File: src/rtl/fetch_pkg.sv
// Shared types and constants for the Argon instruction fetch stage.
package fetch_pkg;

  localparam int INSTR_WIDTH = 32;
  localparam logic [31:0] PC_STEP = 32'd4;

  typedef enum logic [1:0] {
    IDLE    = 2'd0,
    REQ     = 2'd1,
    DISCARD = 2'd2
  } fetch_state_t;

  typedef struct packed {
    logic [31:0]            pc;
    logic [INSTR_WIDTH-1:0] instr;
  } fetch_entry_t;

  // Fetch addresses are always word aligned; low bits of a target are dropped.
  function automatic logic [31:0] align_pc(input logic [31:0] addr);
    return {addr[31:2], 2'b00};
  endfunction

endpackage

File: src/rtl/wishbone_if.sv
// Single-word Wishbone read bus between the fetch master and the instruction ROM.
interface wishbone_if;
  import fetch_pkg::*;

  logic [31:0]            address;
  logic                   cycle;
  logic                   strobe;
  logic                   ack;
  logic [INSTR_WIDTH-1:0] data_out;

  modport master (
    output address, cycle, strobe,
    input  ack, data_out
  );

  modport slave (
    input  address, cycle, strobe,
    output ack, data_out
  );

endinterface

File: src/rtl/fetch_fifo.sv
// Small power-of-two FIFO of {pc, instr} entries; flush empties it and wins over push/pop.
module fetch_fifo
  import fetch_pkg::*;
#(
  parameter int DEPTH = 2,
  localparam int AW = $clog2(DEPTH),
  localparam int CW = $clog2(DEPTH + 1)
) (
  input  logic          clk,
  input  logic          rst_n,
  input  logic          push_i,
  input  fetch_entry_t  push_data_i,
  input  logic          pop_i,
  input  logic          flush_i,
  output fetch_entry_t  head_o,
  output logic [CW-1:0] count_o,
  output logic          empty_o,
  output logic          full_o
);

  fetch_entry_t  mem_q [DEPTH];
  logic [AW-1:0] wr_ptr_q;
  logic [AW-1:0] rd_ptr_q;
  logic [CW-1:0] count_q;
  logic          do_push;
  logic          do_pop;

  assign empty_o = (count_q == '0);
  assign full_o  = (count_q == CW'(DEPTH));
  assign count_o = count_q;
  assign head_o  = mem_q[rd_ptr_q];

  // A push into a full FIFO is legal only alongside a pop of the same slot.
  assign do_pop  = pop_i && !empty_o;
  assign do_push = push_i && (!full_o || do_pop);

  always_ff @(posedge clk or negedge rst_n) begin
    if (!rst_n) begin
      for (int i = 0; i < DEPTH; i++) mem_q[i] <= '0;
      wr_ptr_q <= '0;
      rd_ptr_q <= '0;
      count_q  <= '0;
    end else if (flush_i) begin
      wr_ptr_q <= '0;
      rd_ptr_q <= '0;
      count_q  <= '0;
    end else begin
      if (do_push) begin
        mem_q[wr_ptr_q] <= push_data_i;
        wr_ptr_q        <= wr_ptr_q + AW'(1);
      end
      if (do_pop) rd_ptr_q <= rd_ptr_q + AW'(1);
      count_q <= count_q + CW'(do_push) - CW'(do_pop);
    end
  end

endmodule

File: src/rtl/fetch_unit.sv
// Argon fetch stage: PC register, single-outstanding Wishbone read master and
// instruction buffer. Decode handshake: an entry transfers on any clock edge where
// instr_valid && instr_ready are both high; instr_pc/instr_data hold while valid && !ready.
module fetch_unit
  import fetch_pkg::*;
#(
  parameter logic [31:0] RESET_PC   = 32'h0000_0000,
  parameter int          FIFO_DEPTH = 2
) (
  input  logic         clk,
  input  logic         reset,
  wishbone_if.master   wishbone,
  input  logic         redirect_valid,
  input  logic [31:0]  redirect_pc,
  output logic         instr_valid,
  input  logic         instr_ready,
  output logic [31:0]  instr_data,
  output logic [31:0]  instr_pc,
  output fetch_state_t dbg_state_o
);

  localparam int CW = $clog2(FIFO_DEPTH + 1);

  fetch_state_t  state_q;
  logic [31:0]   pc_q;
  logic [31:0]   address_q;
  logic          cycle_q;
  logic          strobe_q;

  fetch_entry_t  fifo_head;
  fetch_entry_t  fifo_push_data;
  logic [CW-1:0] fifo_count;
  logic          fifo_empty;
  logic          fifo_full;
  logic          fifo_push;
  logic          fifo_pop;
  logic [CW:0]   count_after_push;
  logic          room_after_push;
  logic [31:0]   pc_inc;
  logic          bus_ack;

  assign bus_ack        = wishbone.ack;
  assign pc_inc         = pc_q + PC_STEP;
  assign fifo_pop       = instr_valid && instr_ready;
  assign fifo_push      = (state_q == REQ) && bus_ack && !redirect_valid;
  assign fifo_push_data = '{pc: pc_q, instr: wishbone.data_out};

  // Occupancy after this edge's push and pop decides whether the next read may start.
  assign count_after_push = {1'b0, fifo_count} + (CW+1)'(1) - (CW+1)'(fifo_pop);
  assign room_after_push  = count_after_push < (CW+1)'(FIFO_DEPTH);

  always_ff @(posedge clk or negedge reset) begin
    if (!reset) begin
      state_q   <= IDLE;
      pc_q      <= RESET_PC;
      address_q <= RESET_PC;
      cycle_q   <= 1'b0;
      strobe_q  <= 1'b0;
    end else begin
      if (redirect_valid) pc_q <= align_pc(redirect_pc);
      case (state_q)
        IDLE: begin
          if (!redirect_valid && !fifo_full) begin
            state_q   <= REQ;
            address_q <= pc_q;
            cycle_q   <= 1'b1;
            strobe_q  <= 1'b1;
          end
        end
        REQ: begin
          if (bus_ack && !redirect_valid) begin
            pc_q <= pc_inc;
            if (room_after_push) begin
              address_q <= pc_inc;
            end else begin
              state_q  <= IDLE;
              cycle_q  <= 1'b0;
              strobe_q <= 1'b0;
            end
          end else if (bus_ack) begin
            state_q  <= IDLE;
            cycle_q  <= 1'b0;
            strobe_q <= 1'b0;
          end else if (redirect_valid) begin
            // The slave finishes regardless, so ride out the stale read.
            state_q <= DISCARD;
          end
        end
        DISCARD: begin
          if (bus_ack) begin
            state_q  <= IDLE;
            cycle_q  <= 1'b0;
            strobe_q <= 1'b0;
          end
        end
        default: begin
          state_q  <= IDLE;
          cycle_q  <= 1'b0;
          strobe_q <= 1'b0;
        end
      endcase
    end
  end

  fetch_fifo #(.DEPTH(FIFO_DEPTH)) u_fifo (
    .clk         (clk),
    .rst_n       (reset),
    .push_i      (fifo_push),
    .push_data_i (fifo_push_data),
    .pop_i       (fifo_pop),
    .flush_i     (redirect_valid),
    .head_o      (fifo_head),
    .count_o     (fifo_count),
    .empty_o     (fifo_empty),
    .full_o      (fifo_full)
  );

  assign wishbone.address = address_q;
  assign wishbone.cycle   = cycle_q;
  assign wishbone.strobe  = strobe_q;

  assign instr_valid = !fifo_empty;
  assign instr_data  = fifo_head.instr;
  assign instr_pc    = fifo_head.pc;
  assign dbg_state_o = state_q;

endmodule

File: src/flat_wrapper.sv
// flat-port wrapper written by rule: the top's interface ports become plain ports
module fetch_unit_flat import fetch_pkg::*;
#(
  parameter logic [31:0] RESET_PC   = 32'h0000_0000,
  parameter int          FIFO_DEPTH = 2
)
  (clk, reset, redirect_valid, redirect_pc, instr_valid, instr_ready, instr_data, instr_pc, dbg_state_o, wishbone_address, wishbone_cycle, wishbone_strobe, wishbone_ack, wishbone_data_out);
  wishbone_if wishbone_i ();
  input  logic clk;
  input  logic reset;
  input  logic redirect_valid;
  input  logic [31:0] redirect_pc;
  output logic instr_valid;
  input  logic instr_ready;
  output logic [31:0] instr_data;
  output logic [31:0] instr_pc;
  output fetch_state_t dbg_state_o;
  output wire logic [$bits(wishbone_i.address)-1:0] wishbone_address;
  output wire logic [$bits(wishbone_i.cycle)-1:0] wishbone_cycle;
  output wire logic [$bits(wishbone_i.strobe)-1:0] wishbone_strobe;
  input wire logic [$bits(wishbone_i.ack)-1:0] wishbone_ack;
  input wire logic [$bits(wishbone_i.data_out)-1:0] wishbone_data_out;
  assign wishbone_address = wishbone_i.address;
  assign wishbone_cycle = wishbone_i.cycle;
  assign wishbone_strobe = wishbone_i.strobe;
  assign wishbone_i.ack = wishbone_ack;
  assign wishbone_i.data_out = wishbone_data_out;
  fetch_unit #(.RESET_PC(RESET_PC), .FIFO_DEPTH(FIFO_DEPTH)) u_core (.clk(clk), .reset(reset), .wishbone(wishbone_i), .redirect_valid(redirect_valid), .redirect_pc(redirect_pc), .instr_valid(instr_valid), .instr_ready(instr_ready), .instr_data(instr_data), .instr_pc(instr_pc), .dbg_state_o(dbg_state_o));
endmodule
File: config.mk
export PLATFORM = ihp-sg13g2
export DESIGN_NAME = fetch_unit_flat
export DESIGN_NICKNAME = d
export VERILOG_FILES = /design/src/rtl/fetch_pkg.sv /design/src/rtl/wishbone_if.sv /design/src/rtl/fetch_fifo.sv /design/src/rtl/fetch_unit.sv /design/src/flat_wrapper.sv
export SDC_FILE = /design/constraint.sdc
export NUM_CORES = 1
export LEC_CHECK = 0
export BUFFER_PORTS_ARGS = -buffer_cell sg13g2_buf_2
export CAP_MARGIN = 20
export CELL_PAD_IN_SITES_DETAIL_PLACEMENT = 1
export CELL_PAD_IN_SITES_GLOBAL_PLACEMENT = 1
export CORE_UTILIZATION = 47
export CTS_BUF_LIST = sg13g2_buf_8
export DETAILED_ROUTE_END_ITERATION = 8
export GPL_TIMING_DRIVEN = 0
export PLACE_DENSITY_LB_ADDON = 0.1
export SLEW_MARGIN = 0
export SYNTH_ARGS = -nofsm -noshare
export SYNTH_HDL_FRONTEND = slang
export SYNTH_HIERARCHICAL = 1
export SYNTH_SLANG_ARGS = --single-unit
File: constraint.sdc
create_clock -name clk -period 1.6 [get_ports clk]
set_input_delay 0.08 -clock clk [delete_from_list [all_inputs] [get_ports clk]]
set_output_delay 0.08 -clock clk [all_outputs]
set_load 0.02 [all_outputs]
==> results.md, run 1 <==
* DR vias/cell at 6.19
* Inserted Clock Buffers at 49
* Gpl congestion at 0.517
* Slew Limit Fails at 0
* Crit path required time at 1.77 ns
* Final period util at 0.951
* Failing checks: fanout limit
* Core Region at 37400 um2
* Least-Margin Pin Slew at 0.319 ns
* Status: finished with violations
* Endpoints failing setup at 0
* Layout net count at 1240
* CP Class: reg2reg
* Buffers added on ports at 167
* Hold crit path type: in2reg
* WP data arrival at 1.70 ns
* Fraction of layout cells with a size suffix above 1 at 0.263
* Post-Synthesis Cells at 804
* CTS tree: done
* First DRT Iteration DRCs at 286
* Int Power at 11.4 mW
* Top-area cell type share of the netlist area at 0.553
* Die Height at 229 um
* Vias in the first global route at 8107
* Rows at 51
* H-tree depth at 5
* Clk root buf: buf_8
* Initial antenna violation count at 0
* Syn_nets at 873
* Largest cells by area after synthesis: dfrbpq_1 55%, mux2_1 20%, o21ai_1 3.1%
* Final Hold Vio Count at 0
* Worst Setup End Kind: flop
* Setup Skew at 0.00652 ns
* DR WL/cell at 33.7 um
* Cell Area, Synth at 17700 um2
* Pwr Density at 636 nW/um2
* Leak Pwr at 1020 nW
* Most frequent cell after synthesis: dfrbpq_1
* Syn avg cell area at 22.1 um2
* First-pass GRT wire length at 59700 um
* Sequential fraction of the synthesis area at 0.553
* Sw Ratio at 0.204
* Setup ws final at 0.0780 ns
* Finished Layout Cells at 1177
* Synth warn at 5
* Max-fanout violation count at 1
* Slew HR at 0.873
* Setup crit start kind: flop
* # clock sinks at 200
* Sequential Power Share at 0.579
* Worst slack at placement at -0.788 ns
* CP max FO at 8
* Timing-limited maximum frequency at 657 MHz
* Yosys cell types at 34
* N_taps at 0
* Combinational power share at 0.165
* Via count at 7284
* Grt ovf at 0
* Top FF cell, synth: dfrbpq_1
* DRT Wirelength at 39700 um
* ANT nets after route at 0
* Peak supply drop at 16.0 mV
* Number of diodes at 0
* NetSw at 2.93 mW
* Placed cell count at 1045
* Die Area at 52500 um2
* Number of I/O pins at 170
* 1st-pass router iterations at 4
* Pin count of the biggest net entering global routing at 17
* DRC viols at 0
* Synth cell count leaders: 200 x dfrbpq_1, 198 x mux2_1, 74 x nand2_1
* Setup TNS at 0 ns
* Dpl hpwl at 29500 um
* Clock slew at reported path FFs at 0.03 ns
* Clock power share at 0.256
* CTS max path bufs at 3
* GRT Total Usage at 0.0995
* DIE WIDTH at 229 um
* FF+latch count, synth at 200
* Area grow syn2layout at 27.5%
* Initial core utilization at 0.474
* Leading area contributor after synthesis: dfrbpq_1
* Post-route minimum period at 1.52 ns
* Worst-skew pair later-pin latency at 0.31 ns
* Max-cap violations at 0
==> registers in the layout, summed over array words and instances (netlist names) <==
name	flops
u_core/u_fifo/mem_q	128
u_core/pc_q	32
u_core/wishbone.address	32
u_core/dbg_state_o	2
u_core/u_fifo/count_o	2
u_core/u_fifo/rd_ptr_q	1
u_core/u_fifo/wr_ptr_q	1
u_core/wishbone.cycle	1
u_core/wishbone.strobe	1
==> worst max-delay path: stages, from the launching register on <==
cell	delay [ns]
dfrbpq_1	0.25
and2_1	0.12
buf_2	0.10
and4_1	0.17
buf_4	0.11
buf_2	0.10
buf_4	0.12
nand4_1	0.13
xor2_1	0.16
o21ai_1	0.11
==> cell families (layout without fill, tap and decap cells) <==
logic type / Yosys count / count (layout) / share of synthesized area
xor+xnor: 54 / 54 / 0.0442
compound gates: 75 / 75 / 0.0397
flops: 200 / 200 / 0.553
buf+inv: 79 / 452 / 0.0585
mux: 198 / 198 / 0.203
simple gates: 198 / 198 / 0.102
==> path summary, 6_finish.rpt <==
| check | cells past startpoint | end | from | slack [ns] |
|---|---|---|---|---|
| max | 9 | u_core/wishbone.address[28]$_DFFE_PN0P_ | u_core/pc_q[8]$_DFF_PN0_ | 0.08 |
| min | 3 | u_core/u_fifo/count_o[0]$_DFF_PN0_ | redirect_valid | 0.10 |
| max reg2reg | 9 | u_core/wishbone.address[28]$_DFFE_PN0P_ | u_core/pc_q[8]$_DFF_PN0_ | 0.08 |
| min reg2reg | 2 | u_core/wishbone.address[25]$_DFFE_PN0P_ | u_core/wishbone.address[25]$_DFFE_PN0P_ | 0.28 |
| max in group asynchronous | 6 | u_core/u_fifo/mem_q[61]$_DFFE_PN0P_ | reset | 0.43 |
| min in group asynchronous | 3 | u_core/pc_q[9]$_DFF_PN0_ | reset | 0.38 |
==> what timing repair did <==
item,4_1_cts,5_1_grt
resized for setup,52,38
endpoints found under the setup margin,175,169
setup buffers,6,7
endpoints found under the hold margin,95,0
hold buffers,63,0
pin swaps,5,8
==> cell type report <==
class                      count  area (um2)
buffer                        67        1030
clock buffer                  49        1160
clock inverter                 8        43.5
fill                        2142       14800
inverter                      11        61.7
multi-input combinational    525        6960
sequential                   200        9810
timing repair buffer         317        3530
==> placed cells by master (no fill, tap or decap), types with 7 or more instances in the layout <==
| master | Yosys | routed |
|---|---|---|
| mux2_1 | 198 | 198 |
| dfrbpq_1 | 200 | 194 |
| buf_2 | 15 | 180 |
| buf_1 | 28 | 86 |
| buf_8 | 10 | 75 |
| nand2_1 | 74 | 74 |
| dlygate4sd3_1 | 0 | 63 |
| o21ai_1 | 60 | 60 |
| xnor2_1 | 30 | 30 |
| xor2_1 | 24 | 24 |
| nor2_1 | 24 | 23 |
| buf_4 | 9 | 21 |
| inv_1 | 11 | 18 |
| nand3_1 | 18 | 18 |
| nand4_1 | 18 | 18 |
| buf_16 | 6 | 8 |
| nor2b_1 | 7 | 7 |
| and2_1 | 7 | 7 |
| a21oi_1 | 8 | 7 |
==> through the flow <==
step | total power [mW] | area, um2 | hold slack [ns] | util
global placement | 10.6 | 19200 | 0.244 | 0.515
floorplan | 9.62 | 17700 | 0.136 | -
finish | 14.4 | 22600 | 0.104 | 0.604
CTS | 14.4 | 22300 | 0.0586 | 0.596
global route | 14.9 | 22600 | 0.0953 | 0.604
detailed placement | 10.6 | 19800 | 0.251 | 0.529
==> routing by layer <==
layer   global-route usage  wire length [um]
Metal2               0.248             21900
Metal3               0.159             17500
Metal4                   0               242
Metal5                   0                61
==> power groups by stage <==
stage / registers, mW / logic (mW) / clock network (mW)
6_report: 8.32 / 2.38 / 3.68
5_1_grt: 8.39 / 2.57 / 3.92
4_1_cts: 8.32 / 2.38 / 3.73
3_5_place_dp: 8.37 / 2.25 / 0
3_3_place_gp: 8.41 / 2.18 / 0
2_1_floorplan: 8.35 / 1.27 / 0
Power figures use the tool's default switching activity.
==> inputs of run 2 (changes only) <==
ABC_AREA = 1   (was default)
CORE_UTILIZATION = 46   (was 47)
==> run 2 against run 1 <==
The flow finishes with violations (fanout limit, setup timing). Area after synthesis down 1.4%. Critical endpoint is now u_core/wishbone.address[31]$_DFFE_PN0P_. Highest routed layer is now Metal4. Largest cell class unchanged. First-iteration DRC count up 62%. Global-route usage up 1.1 points. Non-clock buffer count up 80.
==> results.md, run 2 <==
* Crit path required time at 1.79 ns
* Dpl hpwl at 32500 um
* Sequential fraction of the synthesis area at 0.560
* First-pass GRT wire length at 67500 um
* Setup Skew at 0.0128 ns
* DR WL/cell at 33.2 um
* Commonest non-fill, non-tap cell in the layout: nand2_1
* Setup ws final at -0.795 ns
* Initial antenna violation count at 0
* Endpoints failing setup at 91
* GRT Total Usage at 0.111
* Number of I/O pins at 170
* Rows at 51
* FF+latch count, synth at 200
* Vias in the first global route at 9498
* Unrepaired setup endpoints after global routing: yes
* # clock sinks at 200
* Sw Ratio at 0.279
* Largest cells by area after synthesis: dfrbpq_1 56%, nand2_1 11%, o21ai_1 9.2%
* Final Util at 0.668
* NetSw at 5.54 mW
* Peak supply drop at 11.5 mV
* R2r endpoint: u_core/wishbone.address[31]$_DFFE_PN0P_
* Grt ovf at 0
* Least-Margin Pin Slew at 0.291 ns
* Reg2Reg Launch Point: u_core/pc_q[3]$_DFF_PN0_
* Post-route total power at 19.9 mW
* 1st-pass router iterations at 5
* Hold_sp: redirect_pc[31]
* Slew Limit Fails at 0
* Die Area at 52900 um2
* Most frequent cells in the layout: 199 x nand2_1, 193 x dfrbpq_1, 185 x buf_2
* Placed cell count at 1310
* Post-route minimum period at 2.39 ns
* Setup crit start kind: flop
* Hold EP: u_core/pc_q[31]$_DFF_PN0_
* Die Height at 230 um
* CTS tree: done
* N_taps at 0
* Critical path origin: u_core/pc_q[3]$_DFF_PN0_
* Initial core utilization at 0.467
* Largest register FFs at 128
* ANT nets after route at 0
* Pwr Density at 794 nW/um2
* CP max FO at 4
* Worst Setup End Kind: flop
* Cell Area, Synth at 17500 um2
* DRT Wirelength at 50200 um
* R2r setup slk at -0.79 ns
* Syn avg cell area at 16.7 um2
* Top-area cell type share of the netlist area at 0.560
* Timing-limited maximum frequency at 418 MHz
* Area grow syn2layout at 43.2%
* H-tree depth at 5
* CTS max path bufs at 3
* Leading area contributor after synthesis: dfrbpq_1
* Setup TNS at -17.11 ns
* Finished Layout Cells at 1511
* Hold slack at 0.0189 ns
* Sequential Power Share at 0.505
* Clk root buf: buf_8
* DR vias/cell at 6.03
* Int Power at 14.3 mW
* CP Class: reg2reg
* Syn_nets at 1117
* Clock slew at reported path FFs at 0.03 ns
* Core Region at 37500 um2
* Worst-skew pair later-pin latency at 0.31 ns
* Final Hold Vio Count at 0
* Final period util at 1.50
* Buffers added on ports at 167
* WP data arrival at 2.59 ns
* Most frequent cell after synthesis: nand2_1
* Placed Area at 19700 um2
* Max-cap violations at 0
* Fillers at 2220
* Synth cell count leaders: 258 x nand2_1, 200 x dfrbpq_1, 177 x o21ai_1
* Combinational power share at 0.307
* Worst reg-to-reg path cell count at 17
* Hold path depth at 3
* Number of diodes at 0
* Top reg by flops: u_core/u_fifo/mem_q
* DIE WIDTH at 230 um
* Gpl congestion at 0.497
* Layout net count at 1574
* Pin count of the biggest net entering global routing at 17
* Layout Cell Area excl Fill at 25000 um2
* Failing checks: fanout limit, setup timing
* Status: finished with violations
* DRC viols at 0
* Max-fanout violation count at 1
* Via count at 9116
* First DRT Iteration DRCs at 463
* Hold crit path type: in2reg
* Worst slack at placement at -1.46 ns
* Synth warn at 5
* Clock power share at 0.188
* Slew HR at 0.884
* Yosys cell types at 29
* Top FF cell, synth: dfrbpq_1
* Inserted Clock Buffers at 49
* Post-Synthesis Cells at 1048
* Leak Pwr at 855 nW
* Fraction of layout cells with a size suffix above 1 at 0.275
[run 2: changes by cell type after synthesis, moves of 10 or more]
| cell | delta |
|---|---|
| nand4_1 | -15 |
| xor2_1 | -23 |
| xnor2_1 | -14 |
| a21oi_1 | +26 |
| inv_1 | +124 |
| nor4_1 | -10 |
| o21ai_1 | +117 |
| nand2_1 | +184 |
| nand3_1 | +21 |
| mux2_1 | -134 |
[run 2: worst max path at each step]
stage | end | slack [ns] | cells past startpoint
floorplan | u_core/wishbone.address[29]$_DFFE_PN0P_ | -0.65 | 16
global placement | u_core/wishbone.address[29]$_DFFE_PN0P_ | -1.40 | 16
detailed placement | u_core/wishbone.address[29]$_DFFE_PN0P_ | -1.46 | 16
CTS | u_core/pc_q[31]$_DFF_PN0_ | -0.75 | 16
global route | u_core/wishbone.address[31]$_DFFE_PN0P_ | -0.99 | 18
finish | u_core/wishbone.address[31]$_DFFE_PN0P_ | -0.79 | 17
[run 2: critical path: stages, from the launching register on]
cell,delay (ns)
dfrbpq_2,0.21
nand2_2,0.06
nor3_2,0.17
nand4_1,0.14
buf_2,0.12
nor3_2,0.09
nand4_1,0.11
buf_2,0.11
nor3_2,0.09
nand4_1,0.18
nor3_2,0.14
nand3_1,0.16
buf_1,0.12
nor3_2,0.18
nand3_1,0.16
nand3_1,0.08
nand2_1,0.09
nand2_1,0.04
[run 2: power groups by stage]
stage,registers (mW),clock network (mW),logic [mW]
2_1_floorplan,10.0,0,2.56
3_3_place_gp,9.99,0,4.42
6_report,10.0,3.74,6.11
4_1_cts,9.94,3.73,5.38
5_1_grt,10.2,3.96,6.62
3_5_place_dp,9.98,0,4.67
[run 2: cell families after synthesis]
family	synth area share
and+or+nand+nor	0.154
AOI/OAI and AO/OA	0.119
DFF	0.560
buffers and inverters	0.0861
muxes	0.0664
xor gates and xnor gates	0.0141
[run 2: layer usage]
layer   wire length (um)  GRT usage  share of wire
Metal5                 0          0              0
Metal4              1540          0          0.031
Metal3             20700      0.175           0.41
Metal2             28000      0.278           0.56
[run 2: area by class of cell]
class	count	area [um2]	share of cell area
multi-input combinational	653	6450	0.258
sequential	200	9810	0.392
inverter	137	777	0.0310
clock buffer	49	1160	0.0461
timing repair buffer	414	5550	0.221
buffer	50	1260	0.0504
clock inverter	8	43.5	0.00174
[run 2: what timing repair did]
| action | in CTS | in global routing |
|---|---|---|
| hold endpoints to repair | 92 | 0 |
| setup buffers | 73 | 49 |
| resized for setup | 177 | 146 |
| pin swaps | 28 | 41 |
| hold buffers | 60 | 0 |
| setup endpoints to repair | 225 | 206 |
==> inputs of run 3 (changes only) <==
==> constraint.sdc (replaced) <==
create_clock -name clk -period 1.6 [get_ports clk]
set_input_delay 0.16 -clock clk [delete_from_list [all_inputs] [get_ports clk]]
set_output_delay 0.16 -clock clk [all_outputs]
set_load 0.02 [all_outputs]
==> run 3 against run 2 <==
The run still ends with fanout limit, setup timing unresolved. Routed wire length is 3.2% lower. First-iteration DRC count fell by 11%. Worst hold slack improved by 0.029 ns. Die area stayed put. Cell count fell by 4.0%. Highest routed layer unchanged.
==> results.md, run 3 (synthesis gave the netlist of run 2 again) <==
* Endpoints failing setup at 91
* Max-fanout violation count at 1
* Leak Pwr at 893 nW
* Setup Skew at 0.0114 ns
* Area grow syn2layout at 37.9%
* Clk root buf: buf_8
* Int Power at 14.3 mW
* Post-CTS Hold Buffers at 0
* Fillers at 2287
* Metal3 Usage GRT at 0.172
* Combinational power share at 0.304
* DRC viols at 0
* DR WL/cell at 33.5 um
* Slew HR at 0.893
* Peak supply drop at 27.2 mV
* GR peak layer: Metal2
* Worst slack at placement at -1.46 ns
* Initial antenna violation count at 0
* First-pass GRT wire length at 65500 um
* Worst Setup EP: u_core/wishbone.address[31]$_DFFE_PN0P_
* Buffers added on ports at 167
* DIE WIDTH at 230 um
* GRT Total Usage at 0.108
* Clock slew at reported path FFs at 0.03 ns
* DR vias/cell at 6.13
* Top reg by flops: u_core/u_fifo/mem_q
* Largest register FFs at 128
* Max-cap violations at 0
* Worst-skew pair later-pin latency at 0.31 ns
* Sequential Power Share at 0.507
* Layout net count at 1514
* Setup ws final at -0.799 ns
* Worst reg-to-reg path cell count at 18
* Inserted Clock Buffers at 49
* Crit path required time at 1.78 ns
* Final Hold Vio Count at 0
* First DRT Iteration DRCs at 412
* Pwr Density at 820 nW/um2
* Unrepaired setup endpoints after global routing: yes
* Initial core utilization at 0.467
* Number of I/O pins at 170
* CP Class: reg2reg
* Vias in the first global route at 9174
* Dpl hpwl at 32500 um
* Sw Ratio at 0.278
* Clock power share at 0.189
* Number of diodes at 0
* Grt ovf at 0
* Failing checks: fanout limit, setup timing
* CTS max path bufs at 3
* Metal2 Use GR at 0.269
* Least-Margin Pin Slew at 0.269 ns
* Most frequent cells in the layout: 195 x nand2_1, 193 x dfrbpq_1, 183 x buf_2
* 1st-pass router iterations at 5
* Die Area at 52900 um2
* N_taps at 0
* R2r endpoint: u_core/wishbone.address[31]$_DFFE_PN0P_
* WP data arrival at 2.58 ns
* Register area at 9810 um2
* H-tree depth at 5
* Reg2Reg Launch Point: u_core/pc_q[2]$_DFF_PN0_
* Worst Setup End Kind: flop
* DRT Wirelength at 48600 um
* # clock sinks at 200
* Status: finished with violations
* Gpl congestion at 0.497
* Setup crit start kind: flop
* ANT nets after route at 0
* Core Region at 37500 um2
* R2r setup slk at -0.80 ns
* Hold crit path type: in2reg
* Via count at 8888
* CTS tree: done
* NetSw at 5.49 mW
* Final period util at 1.50
* Timing-limited maximum frequency at 417 MHz
* CP max FO at 4
* Die Height at 230 um
* Pin count of the biggest net entering global routing at 17
* Commonest non-fill, non-tap cell in the layout: nand2_1
* Fraction of layout cells with a size suffix above 1 at 0.289
* Rows at 51
* Post-route total power at 19.8 mW
* Slew Limit Fails at 0
* Multi-input logic area at 6460 um2
* Critical path origin: u_core/pc_q[2]$_DFF_PN0_
* Post-route minimum period at 2.40 ns
* Global Route Metal4 Usage at 0
run 3: power by group through the flow:
stage | sequential [mW] | combinational, mW | clock, mW
2_1_floorplan | 10.0 | 2.56 | 0
4_1_cts | 9.94 | 5.29 | 3.73
3_5_place_dp | 9.98 | 4.67 | 0
5_1_grt | 10.2 | 6.50 | 3.97
6_report | 10.0 | 6.00 | 3.74
3_3_place_gp | 9.99 | 4.42 | 0
run 3: cell type report:
class | count | share of cell area
Sequential cell | 200 | 0.407
Multi-Input combinational cell | 653 | 0.268
Timing Repair Buffer | 354 | 0.191
Buffer | 50 | 0.0526
Clock buffer | 49 | 0.0479
Inverter | 137 | 0.0322
Clock inverter | 8 | 0.00181
run 3: worst min path at each step:
stage | start | to | slack (ns) | cells past startpoint
after floorplan | reset | u_core/dbg_state_o[1]$_DFFE_PN0P_ | 0.26 | 0
after global placement | u_core/u_fifo/mem_q[75]$_DFFE_PN0P_ | u_core/u_fifo/mem_q[75]$_DFFE_PN0P_ | 0.28 | 2
after detailed placement | u_core/u_fifo/mem_q[88]$_DFFE_PN0P_ | u_core/u_fifo/mem_q[88]$_DFFE_PN0P_ | 0.28 | 2
after CTS | wishbone_data_out[8] | u_core/u_fifo/mem_q[8]$_DFFE_PN0P_ | 0.02 | 3
after global routing | redirect_pc[12] | u_core/pc_q[12]$_DFF_PN0_ | 0.02 | 3
final | redirect_pc[18] | u_core/pc_q[18]$_DFF_PN0_ | 0.05 | 3
run 3: timing repair:
item	in CTS	in global routing
endpoints found under the setup margin	225	212
setup buffers	73	49
resized for setup	180	153
pin swaps	28	41
run 3: stage by stage:
step           instance area [um2]  TNS [ns]  hold slack [ns]   util  cells
4_1_cts                      22600    -21.15           0.0168  0.602   1415
2_1_floorplan                17500    -12.51            0.257      -   1048
5_1_grt                      24100    -34.67           0.0166  0.644   1451
3_3_place_gp                 19000   -335.52            0.277  0.507   1215
3_5_place_dp                 19700   -174.60            0.280  0.526   1310
6_report                     24100    -16.48           0.0483  0.644   1451
run 3: layer usage:
layer   part of all wire  wire, um
Metal2              0.55     26700
Metal4             0.026      1270
Metal5                 0         0
Metal3              0.42     20600
run 3: critical path, stage by stage (launching register included):
cell	delay, ns
dfrbpq_2	0.20
nand2_2	0.07
nor3_2	0.17
nand4_1	0.14
buf_2	0.12
nor3_2	0.09
nand4_1	0.11
buf_2	0.11
nor3_2	0.09
nand4_1	0.18
nor3_2	0.14
nand3_1	0.17
buf_1	0.13
nor3_2	0.18
nand2_1	0.13
nand2_2	0.05
nand3_1	0.07
nand2_1	0.07
nand2_1	0.05
